$ cat src/rtl/boot_pkg.sv
// rtl/boot_pkg.sv - shared state encoding and frame-field constants for the boot loader
package boot_pkg;

    typedef enum logic [2:0] {
        IDLE,
        LEN_HI,
        LEN_LO,
        DATA,
        CHECK,
        DONE,
        ERROR
    } boot_state_t;

    localparam int LEN_BYTES = 2;
    localparam int CHK_BYTES = 1;
    localparam int LEN_W     = 8 * LEN_BYTES;
    localparam int CHK_W     = 8 * CHK_BYTES;

    // States in which the loader takes bytes from the stream
    function automatic logic state_rx(input boot_state_t s);
        return (s == LEN_HI) || (s == LEN_LO) || (s == DATA) || (s == CHECK);
    endfunction

endpackage

$ cat src/rtl/byte_word_packer.sv
// rtl/byte_word_packer.sv - big-endian byte-to-word shift register with lane counter
module byte_word_packer #(
    parameter int WORD_BYTES = 4
) (
    input  logic                    clk,
    input  logic                    reset,
    input  logic                    clear,
    input  logic                    s_tvalid,
    input  logic [7:0]              s_tdata,
    output logic                    lane_last,
    output logic                    m_tvalid,
    output logic [8*WORD_BYTES-1:0] m_tdata
);

    localparam int W      = 8 * WORD_BYTES;
    localparam int LANE_W = (WORD_BYTES > 1) ? $clog2(WORD_BYTES) : 1;

    logic [LANE_W-1:0] lane;
    logic [W-1:0]      shreg;
    logic [W-1:0]      shreg_next;

    // Earliest byte ends up in the top lane after WORD_BYTES shifts
    assign shreg_next = (shreg << 8) | W'(s_tdata);
    assign lane_last  = (lane == LANE_W'(WORD_BYTES - 1));

    always_ff @(posedge clk) begin
        if (reset) begin
            lane     <= '0;
            shreg    <= '0;
            m_tvalid <= 1'b0;
            m_tdata  <= '0;
        end else begin
            m_tvalid <= 1'b0;
            if (clear) begin
                lane  <= '0;
                shreg <= '0;
            end else if (s_tvalid) begin
                shreg <= shreg_next;
                if (lane_last) begin
                    lane     <= '0;
                    m_tvalid <= 1'b1;
                    m_tdata  <= shreg_next;
                end else begin
                    lane <= lane + 1'b1;
                end
            end
        end
    end

endmodule

$ cat src/rtl/imem_boot_loader.sv
// rtl/imem_boot_loader.sv - framed byte-stream loader that fills instruction memory and holds the CPU
module imem_boot_loader
    import boot_pkg::*;
#(
    parameter int WORD_BYTES = 4,
    parameter int ADDR_W     = 8,
    parameter int BASE_ADDR  = 0
) (
    input  logic                    clk,
    input  logic                    reset,
    input  logic                    start,
    input  logic                    s_valid,
    input  logic [7:0]              s_data,
    output logic                    s_ready,
    output logic                    mem_we,
    output logic [ADDR_W-1:0]       mem_addr,
    output logic [8*WORD_BYTES-1:0] mem_wdata,
    output logic                    cpu_hold,
    output logic                    done,
    output logic                    error,
    output logic [ADDR_W:0]         words_loaded
);

    boot_state_t       state;
    boot_state_t       state_next;
    logic [7:0]        len_hi;
    logic [LEN_W-1:0]  len;
    logic [LEN_W-1:0]  len_rx;
    logic [CHK_W-1:0]  xor_acc;
    logic [ADDR_W-1:0] addr_ptr;
    logic              accept;
    logic              restart;
    logic              data_accept;
    logic              lane_last;
    logic              word_done;
    logic              last_word;
    logic              oversize;

    assign accept      = s_valid && s_ready;
    assign restart     = start && ((state == IDLE) || (state == DONE) || (state == ERROR));
    assign data_accept = accept && (state == DATA);
    assign word_done   = data_accept && lane_last;
    assign last_word   = word_done && ((32'(words_loaded) + 32'd1) == 32'(len));
    assign len_rx      = {len_hi, s_data};
    // Image may fill memory exactly, but never more than 2^ADDR_W words
    assign oversize    = 32'(len_rx) > (32'd1 << ADDR_W);

    always_comb begin
        state_next = state;
        case (state)
            IDLE, DONE, ERROR: if (start) state_next = LEN_HI;
            LEN_HI:            if (accept) state_next = LEN_LO;
            LEN_LO: begin
                if (accept) begin
                    if (oversize)
                        state_next = ERROR;
                    else if (len_rx == '0)
                        state_next = CHECK;
                    else
                        state_next = DATA;
                end
            end
            DATA:              if (last_word) state_next = CHECK;
            CHECK:             if (accept) state_next = (s_data == xor_acc) ? DONE : ERROR;
            default:           state_next = IDLE;
        endcase
    end

    always_ff @(posedge clk) begin
        if (reset) begin
            state        <= IDLE;
            s_ready      <= 1'b0;
            cpu_hold     <= 1'b1;
            done         <= 1'b0;
            error        <= 1'b0;
            len_hi       <= '0;
            len          <= '0;
            xor_acc      <= '0;
            addr_ptr     <= ADDR_W'(BASE_ADDR);
            mem_addr     <= '0;
            words_loaded <= '0;
        end else begin
            state    <= state_next;
            s_ready  <= state_rx(state_next);
            cpu_hold <= (state_next != DONE);
            done     <= (state_next == DONE);
            error    <= (state_next == ERROR);
            if (restart) begin
                xor_acc      <= '0;
                addr_ptr     <= ADDR_W'(BASE_ADDR);
                words_loaded <= '0;
            end
            if (accept && (state == LEN_HI))
                len_hi <= s_data;
            if (accept && (state == LEN_LO))
                len <= len_rx;
            if (data_accept)
                xor_acc <= xor_acc ^ s_data;
            if (word_done) begin
                mem_addr     <= addr_ptr;
                addr_ptr     <= addr_ptr + 1'b1;
                words_loaded <= words_loaded + 1'b1;
            end
        end
    end

    byte_word_packer #(
        .WORD_BYTES (WORD_BYTES)
    ) u_packer (
        .clk       (clk),
        .reset     (reset),
        .clear     (restart),
        .s_tvalid  (data_accept),
        .s_tdata   (s_data),
        .lane_last (lane_last),
        .m_tvalid  (mem_we),
        .m_tdata   (mem_wdata)
    );

endmodule

$ cat config.mk
export PLATFORM = ihp-sg13g2
export DESIGN_NAME = imem_boot_loader
export DESIGN_NICKNAME = d
export VERILOG_FILES = /design/src/rtl/boot_pkg.sv /design/src/rtl/byte_word_packer.sv /design/src/rtl/imem_boot_loader.sv
export SDC_FILE = /design/constraint.sdc
export NUM_CORES = 1
export LEC_CHECK = 0
export ABC_CLOCK_PERIOD_IN_PS = 3700
export BUFFER_PORTS_ARGS = -buffer_cell sg13g2_buf_2
export CAP_MARGIN = 20
export CORE_AREA = 22 22 209 231
export CTS_BUF_LIST = sg13g2_buf_4 sg13g2_buf_8 sg13g2_buf_16
export DETAILED_ROUTE_END_ITERATION = 10
export DIE_AREA = 0 0 231 253
export HOLD_SLACK_MARGIN = 0.02
export PLACE_DENSITY = 0.44
export SETUP_SLACK_MARGIN = 0.5
export SKIP_CTS_REPAIR_TIMING = 1
export SLEW_MARGIN = 30
export SYNTH_ARGS = -nofsm -noshare
export SYNTH_HDL_FRONTEND = slang
export SYNTH_HIERARCHICAL = 1
export SYNTH_SLANG_ARGS = --single-unit
$ cat constraint.sdc
create_clock -name clk -period 3.7 [get_ports clk]
set_clock_uncertainty 0.05 [all_clocks]
set_input_delay 0.74 -clock clk [delete_from_list [all_inputs] [get_ports clk]]
set_output_delay 0.74 -clock clk [all_outputs]
set_load 0.02 [all_outputs]
Word-level counts from Yosys, hierarchy flattened
Index checks and enable logic that the tools add are counted.
{"block": "word_totals", "register_bits": 123, "latchBits": 0, "ram_bits": 0, "romBits": 0, "inputBits": 12, "output_inout_bits": 54, "wordCells": 76, "mem_count": 0}
{"block": "classes", "add_sub_neg": 4, "n_mul": 0, "div_mod_pow": 0, "n_lt_le_gt_ge": 1, "eq_ne": 16, "shift": 0, "n_mux": 16, "n_bitwise": 4, "n_reduce_logical": 20}
{"cell": "OR 32 x 8 -> 32 bit", "count": 1}
{"cell": "2-to-1 mux 8 bit", "count": 3}
{"cell": "2-to-1 mux 3 bit", "count": 7}
{"cell": "equality test 3 bit, second input constant", "count": 6}
{"cell": "2-to-1 mux 9 bit", "count": 2}
{"cell": "equality test 10 x 16 -> 1 bit", "count": 1}
{"cell": "greater-than comparator 16 x 9 -> 1 bit, second input constant", "count": 1}
{"cell": "logical NOT 16 bit", "count": 1}
{"cell": "case mux 3 bit (5 select lines)", "count": 1}
{"cell": "equality test 3 x 2 -> 1 bit, second input constant", "count": 4}
{"cell": "adder 9 x 1 -> 10 bit, second input constant", "count": 1}
{"cell": "adder 9 x 1 -> 9 bit, second input constant", "count": 1}
{"cell": "adder 8 x 1 -> 8 bit, second input constant", "count": 1}
{"cell": "equality test 8 bit", "count": 1}
{"cell": "XOR 8 bit", "count": 1}
{"cell": "logical AND 1 bit", "count": 7}
{"cell": "equality test 3 x 1 -> 1 bit, second input constant", "count": 2}
{"cell": "OR reduction 3 bit", "count": 2}
{"cell": "logical OR 1 bit", "count": 5}
{"cell": "2-to-1 mux 2 bit", "count": 2}
{"cell": "nonzero test 2 bit", "count": 2}
{"cell": "logical NOT 3 bit", "count": 1}
{"cell": "inequality test 3 bit, second input constant", "count": 1}
{"cell": "AND reduction 3 bit", "count": 1}
{"cell": "5 further kinds", "count": 6}

Depth between registers and ports, before layout
Gate-level depths: netlist (run 1).
{"block": "depth", "ltp_word": 10, "ltp_mapped": 10, "ltp_nobuf": 7}

By module
The synthesis (run 1) kept the hierarchy.
{"mod": "imem_boot_loader", "n_inst": 1, "cells_each": 406, "area_each_um2": 6388.3, "seq_area_each_um2": 3135.3}
{"mod": "byte_word_packer", "n_inst": 1, "cells_each": 257, "area_each_um2": 4967.8, "seq_area_each_um2": 2890.3}

Worst setup path after synthesis (run 1)
OpenSTA, ideal clock, no wires.
{"block": "synth_timing", "kind": "input-to-reg", "startpoint": "input port s_valid", "endpoint": "register u_packer.m_tdata[0]", "setup_time_ps": 122, "arrival_time_ps": 1716, "required_time_ps": 3528, "slack_ps": 1813, "path_stages": 9, "path_buffers": 3, "cell_sequence": "and2_1 -> nand2b_1 -> buf_2 -> inv_2 -> buf_8 -> nand3_1 -> nor2_2 -> buf_8 -> mux2_1"}
{"block": "synth_via", "elab_chain_len": 3}
{"element": "start, declared", "line_no": "imem_boot_loader.sv:12", "source": "input logic s_valid,"}
{"element": "logical AND 1 bit", "line_no": "imem_boot_loader.sv:39", "source": "assign accept = s_valid && s_ready;"}
{"element": "logical AND 1 bit", "line_no": "imem_boot_loader.sv:41", "source": "assign data_accept = accept && (state == DATA);"}
{"element": "named net data_accept", "line_no": "imem_boot_loader.sv:33", "source": "logic data_accept;"}
{"element": "AND reduction 3 bit (no source line)"}
{"element": "end signal, assigned", "line_no": "byte_word_packer.sv:42", "source": "m_tdata <= shreg_next;"}
{"element": "end, declared", "line_no": "byte_word_packer.sv:12", "source": "output logic [8*WORD_BYTES-1:0] m_tdata"}
The timed path passes the listed nets, and every way through them passes these cells.
A chain may end at the register's enable or synchronous reset.

Worst setup path in the final report (run 1)
{"block": "layout_timing", "startpoint": "input port s_valid", "endpoint": "register u_packer.m_tdata[18]"}
Same word-level chain as after synthesis.

==> results.cfg, run 1 <==
[status]
status = complete, but fails checks
violations = fanout limit

[logic_synthesis]
ys.flop_type = dfrbpq_1
synth.distinct_cells = 33
ys_seq_area_frac = 0.5306
synth_cells = 663
synth-seq-cells = 123
syn_area_per_cell_um2 = 17.13
ys_warn_count = 4
synth_area_um2 = 11360

[routing]
metal3_length_mm = 9.439
wl_metal2_mm = 13.80
metal4WireLength_um = 170
drt_iter0_markers = 140
wl_per_cell_um = 25.62
drtAntennaViolNets = 0
drt_first_pass_iters = 4
detail_route.wirelength_mm = 23.42
routed_via_density = 5.466
drcViolationCount = 0
vias = 4996

[floorplanning]
die_area_um2 = 58440
die_w_um = 231
taps = 0
num_rows = 55
initial_core_util = 0.2925
die_h_um = 253
ios = 66
fp.coreArea_um2 = 38820

[grt]
antenna_found_initial = 0
track_usage = 0.05454
first_global_vias = 5257
grt_max_degree = 17
gr-total-overflow = 0
grt_pass1_wl_mm = 36.35

[sta]
maxSlewViolCount = 0
slew_headroom = 0.7794
hold_viol = 0
rsz0062_at_grt = false
drv_fanout = 1
worst_pin_slew_ps = 553.0
timing.hold.ws_ps = 241.1
layout_min_cycle_time_ps = 1858
fin_crit_sh = 0.5022
setup_viol = 0
finalSetupTns_ps = 0
timing.fmax_mhz = 538.2

[power_and_ir_drop]
ir_drop_mv = 5.023
p_per_area_nw_per_um2 = 257.5
p_leak_uw = 1.591
finalPower_uw = 3698

[critical_path]
cp_common_cell = buf_1
crit_path_start = s_valid
critPathLaunchType = input port
critPathSlowestCell = buf_1
critical_path_buf_inv_count = 4
critPathCaptureType = flop
endpoint = u_packer/m_tdata[18]
r2r_cells = 7
cp.arrival_ps = 2050
worstSetupPathType = input port to flop
slowest_delay_ps = 270
crit_required_ps = 3890
path_depth = 9
timing.rr.end = u_packer/m_tdata[18]
path_cells = buf_2 > and2_1 > nand2b_1 > inv_2 > nand3_1 > nor2_2 > buf_1 > buf_1 > mux2_1
r2r_slack_ps = 1840
regToRegStartpoint = state[2]
path_delay_family = buffers and inverters
worstPathMaxFanout = 8

[placed_design]
place.gp.congestion = 0.5014
port_buffers = 65
place_hpwl_mm = 17.85

[finish]
nets = 923
diodes = 0
final_util = 0.3699
areaGrowthSynthToFinish_pct = 26.43
drive_gt1_frac = 0.1291

[clock_network]
cts_tree = built
cts_buffer_depth = 3
cts_buffers = 49
cts.sinks = 123
cts_root_buffer = buf_8
clock_latency_ps = 380
htree_levels = 5
clkSlewWorstSetupHoldPaths_ps = 20

[worst_hold_path]
min_path_type = flop to flop

[flow_run]
cap_violations = 0
==> worst reg2reg max path, delay by kind of cell, from the launching register on <==
kind	cells	stage delay [ps]
simple gates	3	530
compound gates	1	170
mux	1	210
buf+inv	2	530
flops	1	260
==> where the power goes <==
part / switching (uW) / internal (uW)
sequential: 4.84 / 1810
clock: 501 / 1280
combinational: 70.0 / 27.2
total: 576 / 3120
==> sequential cells by signal, summed over array words and instances, names as in the netlist, 2 cells and up <==
signal            cells
addr_ptr              8
len                  16
len_hi                8
mem_addr              8
state                 3
u_packer/lane         2
u_packer/m_tdata     32
u_packer/shreg       24
words_loaded          9
xor_acc               8
==> cells in the final DEF (no fill, tap or decap), types with 18 or more instances in the layout <==
master and instances:
nand2b_1 29, o21ai_1 31, mux2_1 39, nand2_1 83
a21oi_1 83, and2_1 18, dfrbpq_1 123, nor2b_1 69
buf_8 33, nand3b_1 19, nor2_1 29, buf_2 65
tiehi 123, buf_1 53
==> per-layer routing <==
layer   track usage  part of all wire  vias up
Metal5            0           0.00043        -
Metal4            0            0.0073        2
Metal3      0.07950              0.40       42
Metal2       0.1462              0.59     2230
Metal1            -                 -     2722
==> synth_stat cells, types with 8 or more instances <==
master	instances	share of area
dfrbpq_1	123	0.53
nor2_1	29	0.019
a21oi_1	83	0.066
o21ai_1	31	0.025
nand2b_1	29	0.023
buf_1	34	0.022
nand3_1	10	0.0080
xor2_1	12	0.015
inv_1	10	0.0048
nand3b_1	19	0.021
xnor2_1	8	0.010
and2_1	18	0.014
mux2_1	39	0.062
nand2_1	83	0.053
nor2b_1	69	0.055
==> how the worst min path moves through the flow <==
stage	start	to	slack [ps]	cells after the start
2_1_floorplan	len[15]	len[15]	230	2
3_3_place_gp	mem_addr[2]	mem_addr[2]	240	2
3_5_place_dp	mem_addr[6]	mem_addr[6]	240	2
4_1_cts	mem_addr[6]	mem_addr[6]	250	2
5_1_grt	len_hi[2]	len[10]	260	2
6_report	mem_addr[6]	mem_addr[6]	240	2
==> layout make-up <==
type,instances,area (um2)
clock inverters,5,27.22
multi-input cells,485,4872
tie cells,123,892.7
fillers,2512,24460
repair buffers,118,974.3
inverters,11,61.69
flip-flops and latches,123,6026
clock buffers,49,1504
==> logic make-up (layout without fill, tap and decap cells) <==
logic type	count (synthesis)	count (layout)	share of synthesized area
DFF	123	123	0.5306
other	2	123	0.001278
xor gates and xnor gates	20	20	0.02556
buffers and inverters	53	183	0.03914
and+or+nand+nor	301	301	0.2385
AOI/OAI and AO/OA	125	125	0.1026
muxes	39	39	0.06231
==> stage by stage <==
step	setup WS, ps	cell area (um2)	instances
5_1_grt	1697	14360	914
2_1_floorplan	1813	12230	784
3_3_place_gp	1483	12830	860
4_1_cts	1821	14360	914
3_5_place_dp	1452	12830	860
6_report	1842	14360	914
Note: power is estimated with default switching activity, not from simulation.
==> inputs of run 2 (changes only) <==
--- a/config.mk
+++ b/config.mk
@@ -5,15 +5,16 @@
 export SDC_FILE = /design/constraint.sdc
 export NUM_CORES = 1
 export LEC_CHECK = 0
-export ABC_CLOCK_PERIOD_IN_PS = 3700
+export ABC_AREA = 1
+export ABC_CLOCK_PERIOD_IN_PS = 1750
 export BUFFER_PORTS_ARGS = -buffer_cell sg13g2_buf_2
 export CAP_MARGIN = 20
-export CORE_AREA = 22 22 209 231
+export CORE_AREA = 22 22 205 226
 export CTS_BUF_LIST = sg13g2_buf_4 sg13g2_buf_8 sg13g2_buf_16
 export DETAILED_ROUTE_END_ITERATION = 10
-export DIE_AREA = 0 0 231 253
+export DIE_AREA = 0 0 227 248
 export HOLD_SLACK_MARGIN = 0.02
-export PLACE_DENSITY = 0.44
+export PLACE_DENSITY = 0.45
 export SETUP_SLACK_MARGIN = 0.5
 export SKIP_CTS_REPAIR_TIMING = 1
 export SLEW_MARGIN = 30
==> constraint.sdc (replaced) <==
create_clock -name clk -period 1.75 [get_ports clk]
set_clock_uncertainty 0.05 [all_clocks]
set_input_delay 0.35 -clock clk [delete_from_list [all_inputs] [get_ports clk]]
set_output_delay 0.35 -clock clk [all_outputs]
set_load 0.02 [all_outputs]
==> run 2 against run 1 <==
The flow still finishes with violations (fanout limit). Final area rose by 5.3%. Register-to-register slack got worse by 1600 ps. Via count shrank 0.18%. Clock-buffer cell count unchanged. Critical endpoint is now cpu_hold.
==> results.cfg, run 2 <==
[floorplanning]
ios = 66
initial_core_util = 0.2975
taps = 0
die_h_um = 248
die_area_um2 = 56300
die_w_um = 227
num_rows = 53
fp.coreArea_um2 = 36640

[finish]
regMostFlops = u_packer/m_tdata
final_common_cell = tiehi
n_fill_cell = 2349
finalNonFillerCells = 1010
largest_reg_flops = 32
drive_gt1_frac = 0.2634
diodes = 0
most-common-layout-cells = tiehi, dfrbpq_1, nand2_1, a21oi_1
nets = 1017
final_util = 0.4125
areaGrowthSynthToFinish_pct = 38.65
reg_top3 = u_packer/m_tdata x32, u_packer/shreg x24, len x16

[logic_synthesis]
ys_seq_area_frac = 0.5529
synth_area_um2 = 10900
ys_warn_count = 4
synth.distinct_cells = 28
yosysMostFrequentCell = nand2_1
ys_top_cells_by_count = nand2_1, dfrbpq_1, a21oi_1, inv_1, o21ai_1
yosys-top-cells-area = dfrbpq_1, nand2_1, a21oi_1, o21ai_1, inv_1
synth_cells = 696
synth-seq-cells = 123
syn_area_per_cell_um2 = 15.66
yosys.area.top_type = dfrbpq_1
synth_top_cell_area_share = 0.5529
ys.flop_type = dfrbpq_1

[worst_hold_path]
min_path_type = input port to flop

[power_and_ir_drop]
net-switching-power_uw = 1253
p_leak_uw = 1.427
finalPower_uw = 7882
switching_share = 0.1590
intPower_uw = 6627
ir_drop_mv = 9.462
p_seq_frac = 0.486
power_frac_comb = 0.031
p_per_area_nw_per_um2 = 521.6
clkPwrFrac = 0.482

[critical_path]
endpoint = cpu_hold
regToRegStartpoint = words_loaded[2]
cp.arrival_ps = 1730
critPathSlowestCell = dfrbpq_2
path_cells = nand3_1 > nor3_2 > nand4_1 > buf_1 > nand3_1 > nand2_2 > nor2_2 > nand3_1 > buf_4 > nand2_2 > nand2_2 > nor2_2 > inv_1
worstPathMaxFanout = 4
r2r_cells = 13
critPathLaunchType = flop
timing.rr.end = cpu_hold
slowest_delay_ps = 190
crit_required_ps = 1950
worstSetupPathType = flop to flop
critPathCaptureType = flop
crit_path_start = words_loaded[2]
r2r_slack_ps = 220

[routing]
routed_via_density = 4.938
wl_per_cell_um = 21.40
vias = 4987
drcViolationCount = 0
drt_iter0_markers = 176
detail_route.wirelength_mm = 21.62
drt_first_pass_iters = 4
drtAntennaViolNets = 0

[status]
violations = fanout limit
status = complete, but fails checks

[grt]
track_usage = 0.05086
first_global_vias = 5032
antenna_found_initial = 0
grt_max_degree = 17
grt_pass1_wl_mm = 32.52
gr-total-overflow = 0

[sta]
worst_pin_slew_ps = 237.4
finalSetupTns_ps = 0
fin_crit_sh = 0.8734
maxSlewViolCount = 0
drv_fanout = 1
timing.fmax_mhz = 654.3
layout_min_cycle_time_ps = 1528
hold_viol = 0
setup_viol = 0
slew_headroom = 0.9053
rsz0062_at_grt = true

[placed_design]
port_buffers = 65
place.gp.congestion = 0.4855
dp.cells = 911
place_hpwl_mm = 15.78

[clock_network]
clkSlewWorstSetupHoldPaths_ps = 20
cts_buffer_depth = 3
htree_levels = 5
cts_tree = built
cts_buffers = 49
clock_latency_ps = 370
cts.sinks = 123
cts_root_buffer = buf_8

[flow_run]
cap_violations = 0
-- run 2: cell types whose count changed in the layout (fill, tap and decap cells not counted), moves of 18 or more --
cell,change
mux2_1,-39
and2_1,-18
nand3b_1,-19
nand2_2,+55
nor2b_1,-51
o21ai_1,+33
inv_1,+63
-- run 2: kinds of logic (layout without fill, tap and decap cells) --
| logic type | count (synthesis) | in the layout | synth area share |
|---|---|---|---|
| AO/OA/AOI/OAI | 155 | 155 | 0.1318 |
| XOR/XNOR | 13 | 13 | 0.01731 |
| buffers and inverters | 113 | 306 | 0.07292 |
| flip-flops | 123 | 123 | 0.5529 |
| other | 2 | 123 | 0.001332 |
| AND/OR/NAND/NOR | 290 | 290 | 0.2237 |
-- run 2: critical path: cells and delay by family (launching register included) --
kind / cells / cell delay [ps]
buffers and inverters: 3 / 250
flip-flops: 1 / 190
AND/OR/NAND/NOR: 10 / 910
-- run 2: routing by layer --
metal	vias up	GRT usage	wire length, um
Metal1	2836	-	-
Metal2	2111	0.1214	11820
Metal3	40	0.08570	9633
Metal4	0	0	169
Metal5	-	0	0
-- run 2: final cells by class --
class	instances	area, um2	area share
repair buffers	168	1851	0.1225
clock inverters	7	38.10	0.002521
tie cells	123	892.7	0.05907
clock buffers	49	1504	0.09953
multi-input cells	458	4318	0.2857
flip-flops and latches	123	6042	0.3998
inverters	82	466.3	0.03086
-- run 2: power by group through the flow --
stage                     logic (uW)  registers, uW  clock network (uW)
after floorplan                  131           3860                   0
after global placement           203           3860                   0
after detailed placement         202           3860                   0
after CTS                        203           3830                3870
after global routing             280           3830                4020
final                            247           3830                3800
-- run 2: through the flow --
stage / hold WS, ps / worst slack, ps / cell area, um2
4_1_cts: 154.5 / 124.9 / 14070
6_report: 170.3 / 221.6 / 15110
5_1_grt: 155.4 / 117.8 / 15110
2_1_floorplan: 218.9 / 252.1 / 11800
3_5_place_dp: 233.8 / 66.60 / 12520
3_3_place_gp: 229.6 / 87.51 / 12520
-- run 2: how the worst min path moves through the flow --
stage                                  start            endpoint  slack, ps  cells after the start
after floorplan           u_packer/shreg[23]  u_packer/shreg[23]        220                      2
after global routing                   reset         addr_ptr[7]        160                      2
after global placement           mem_addr[5]         mem_addr[5]        230                      2
after detailed placement         mem_addr[6]         mem_addr[6]        230                      2
after CTS                              reset         addr_ptr[7]        150                      2
final                                  reset         addr_ptr[7]        170                      2
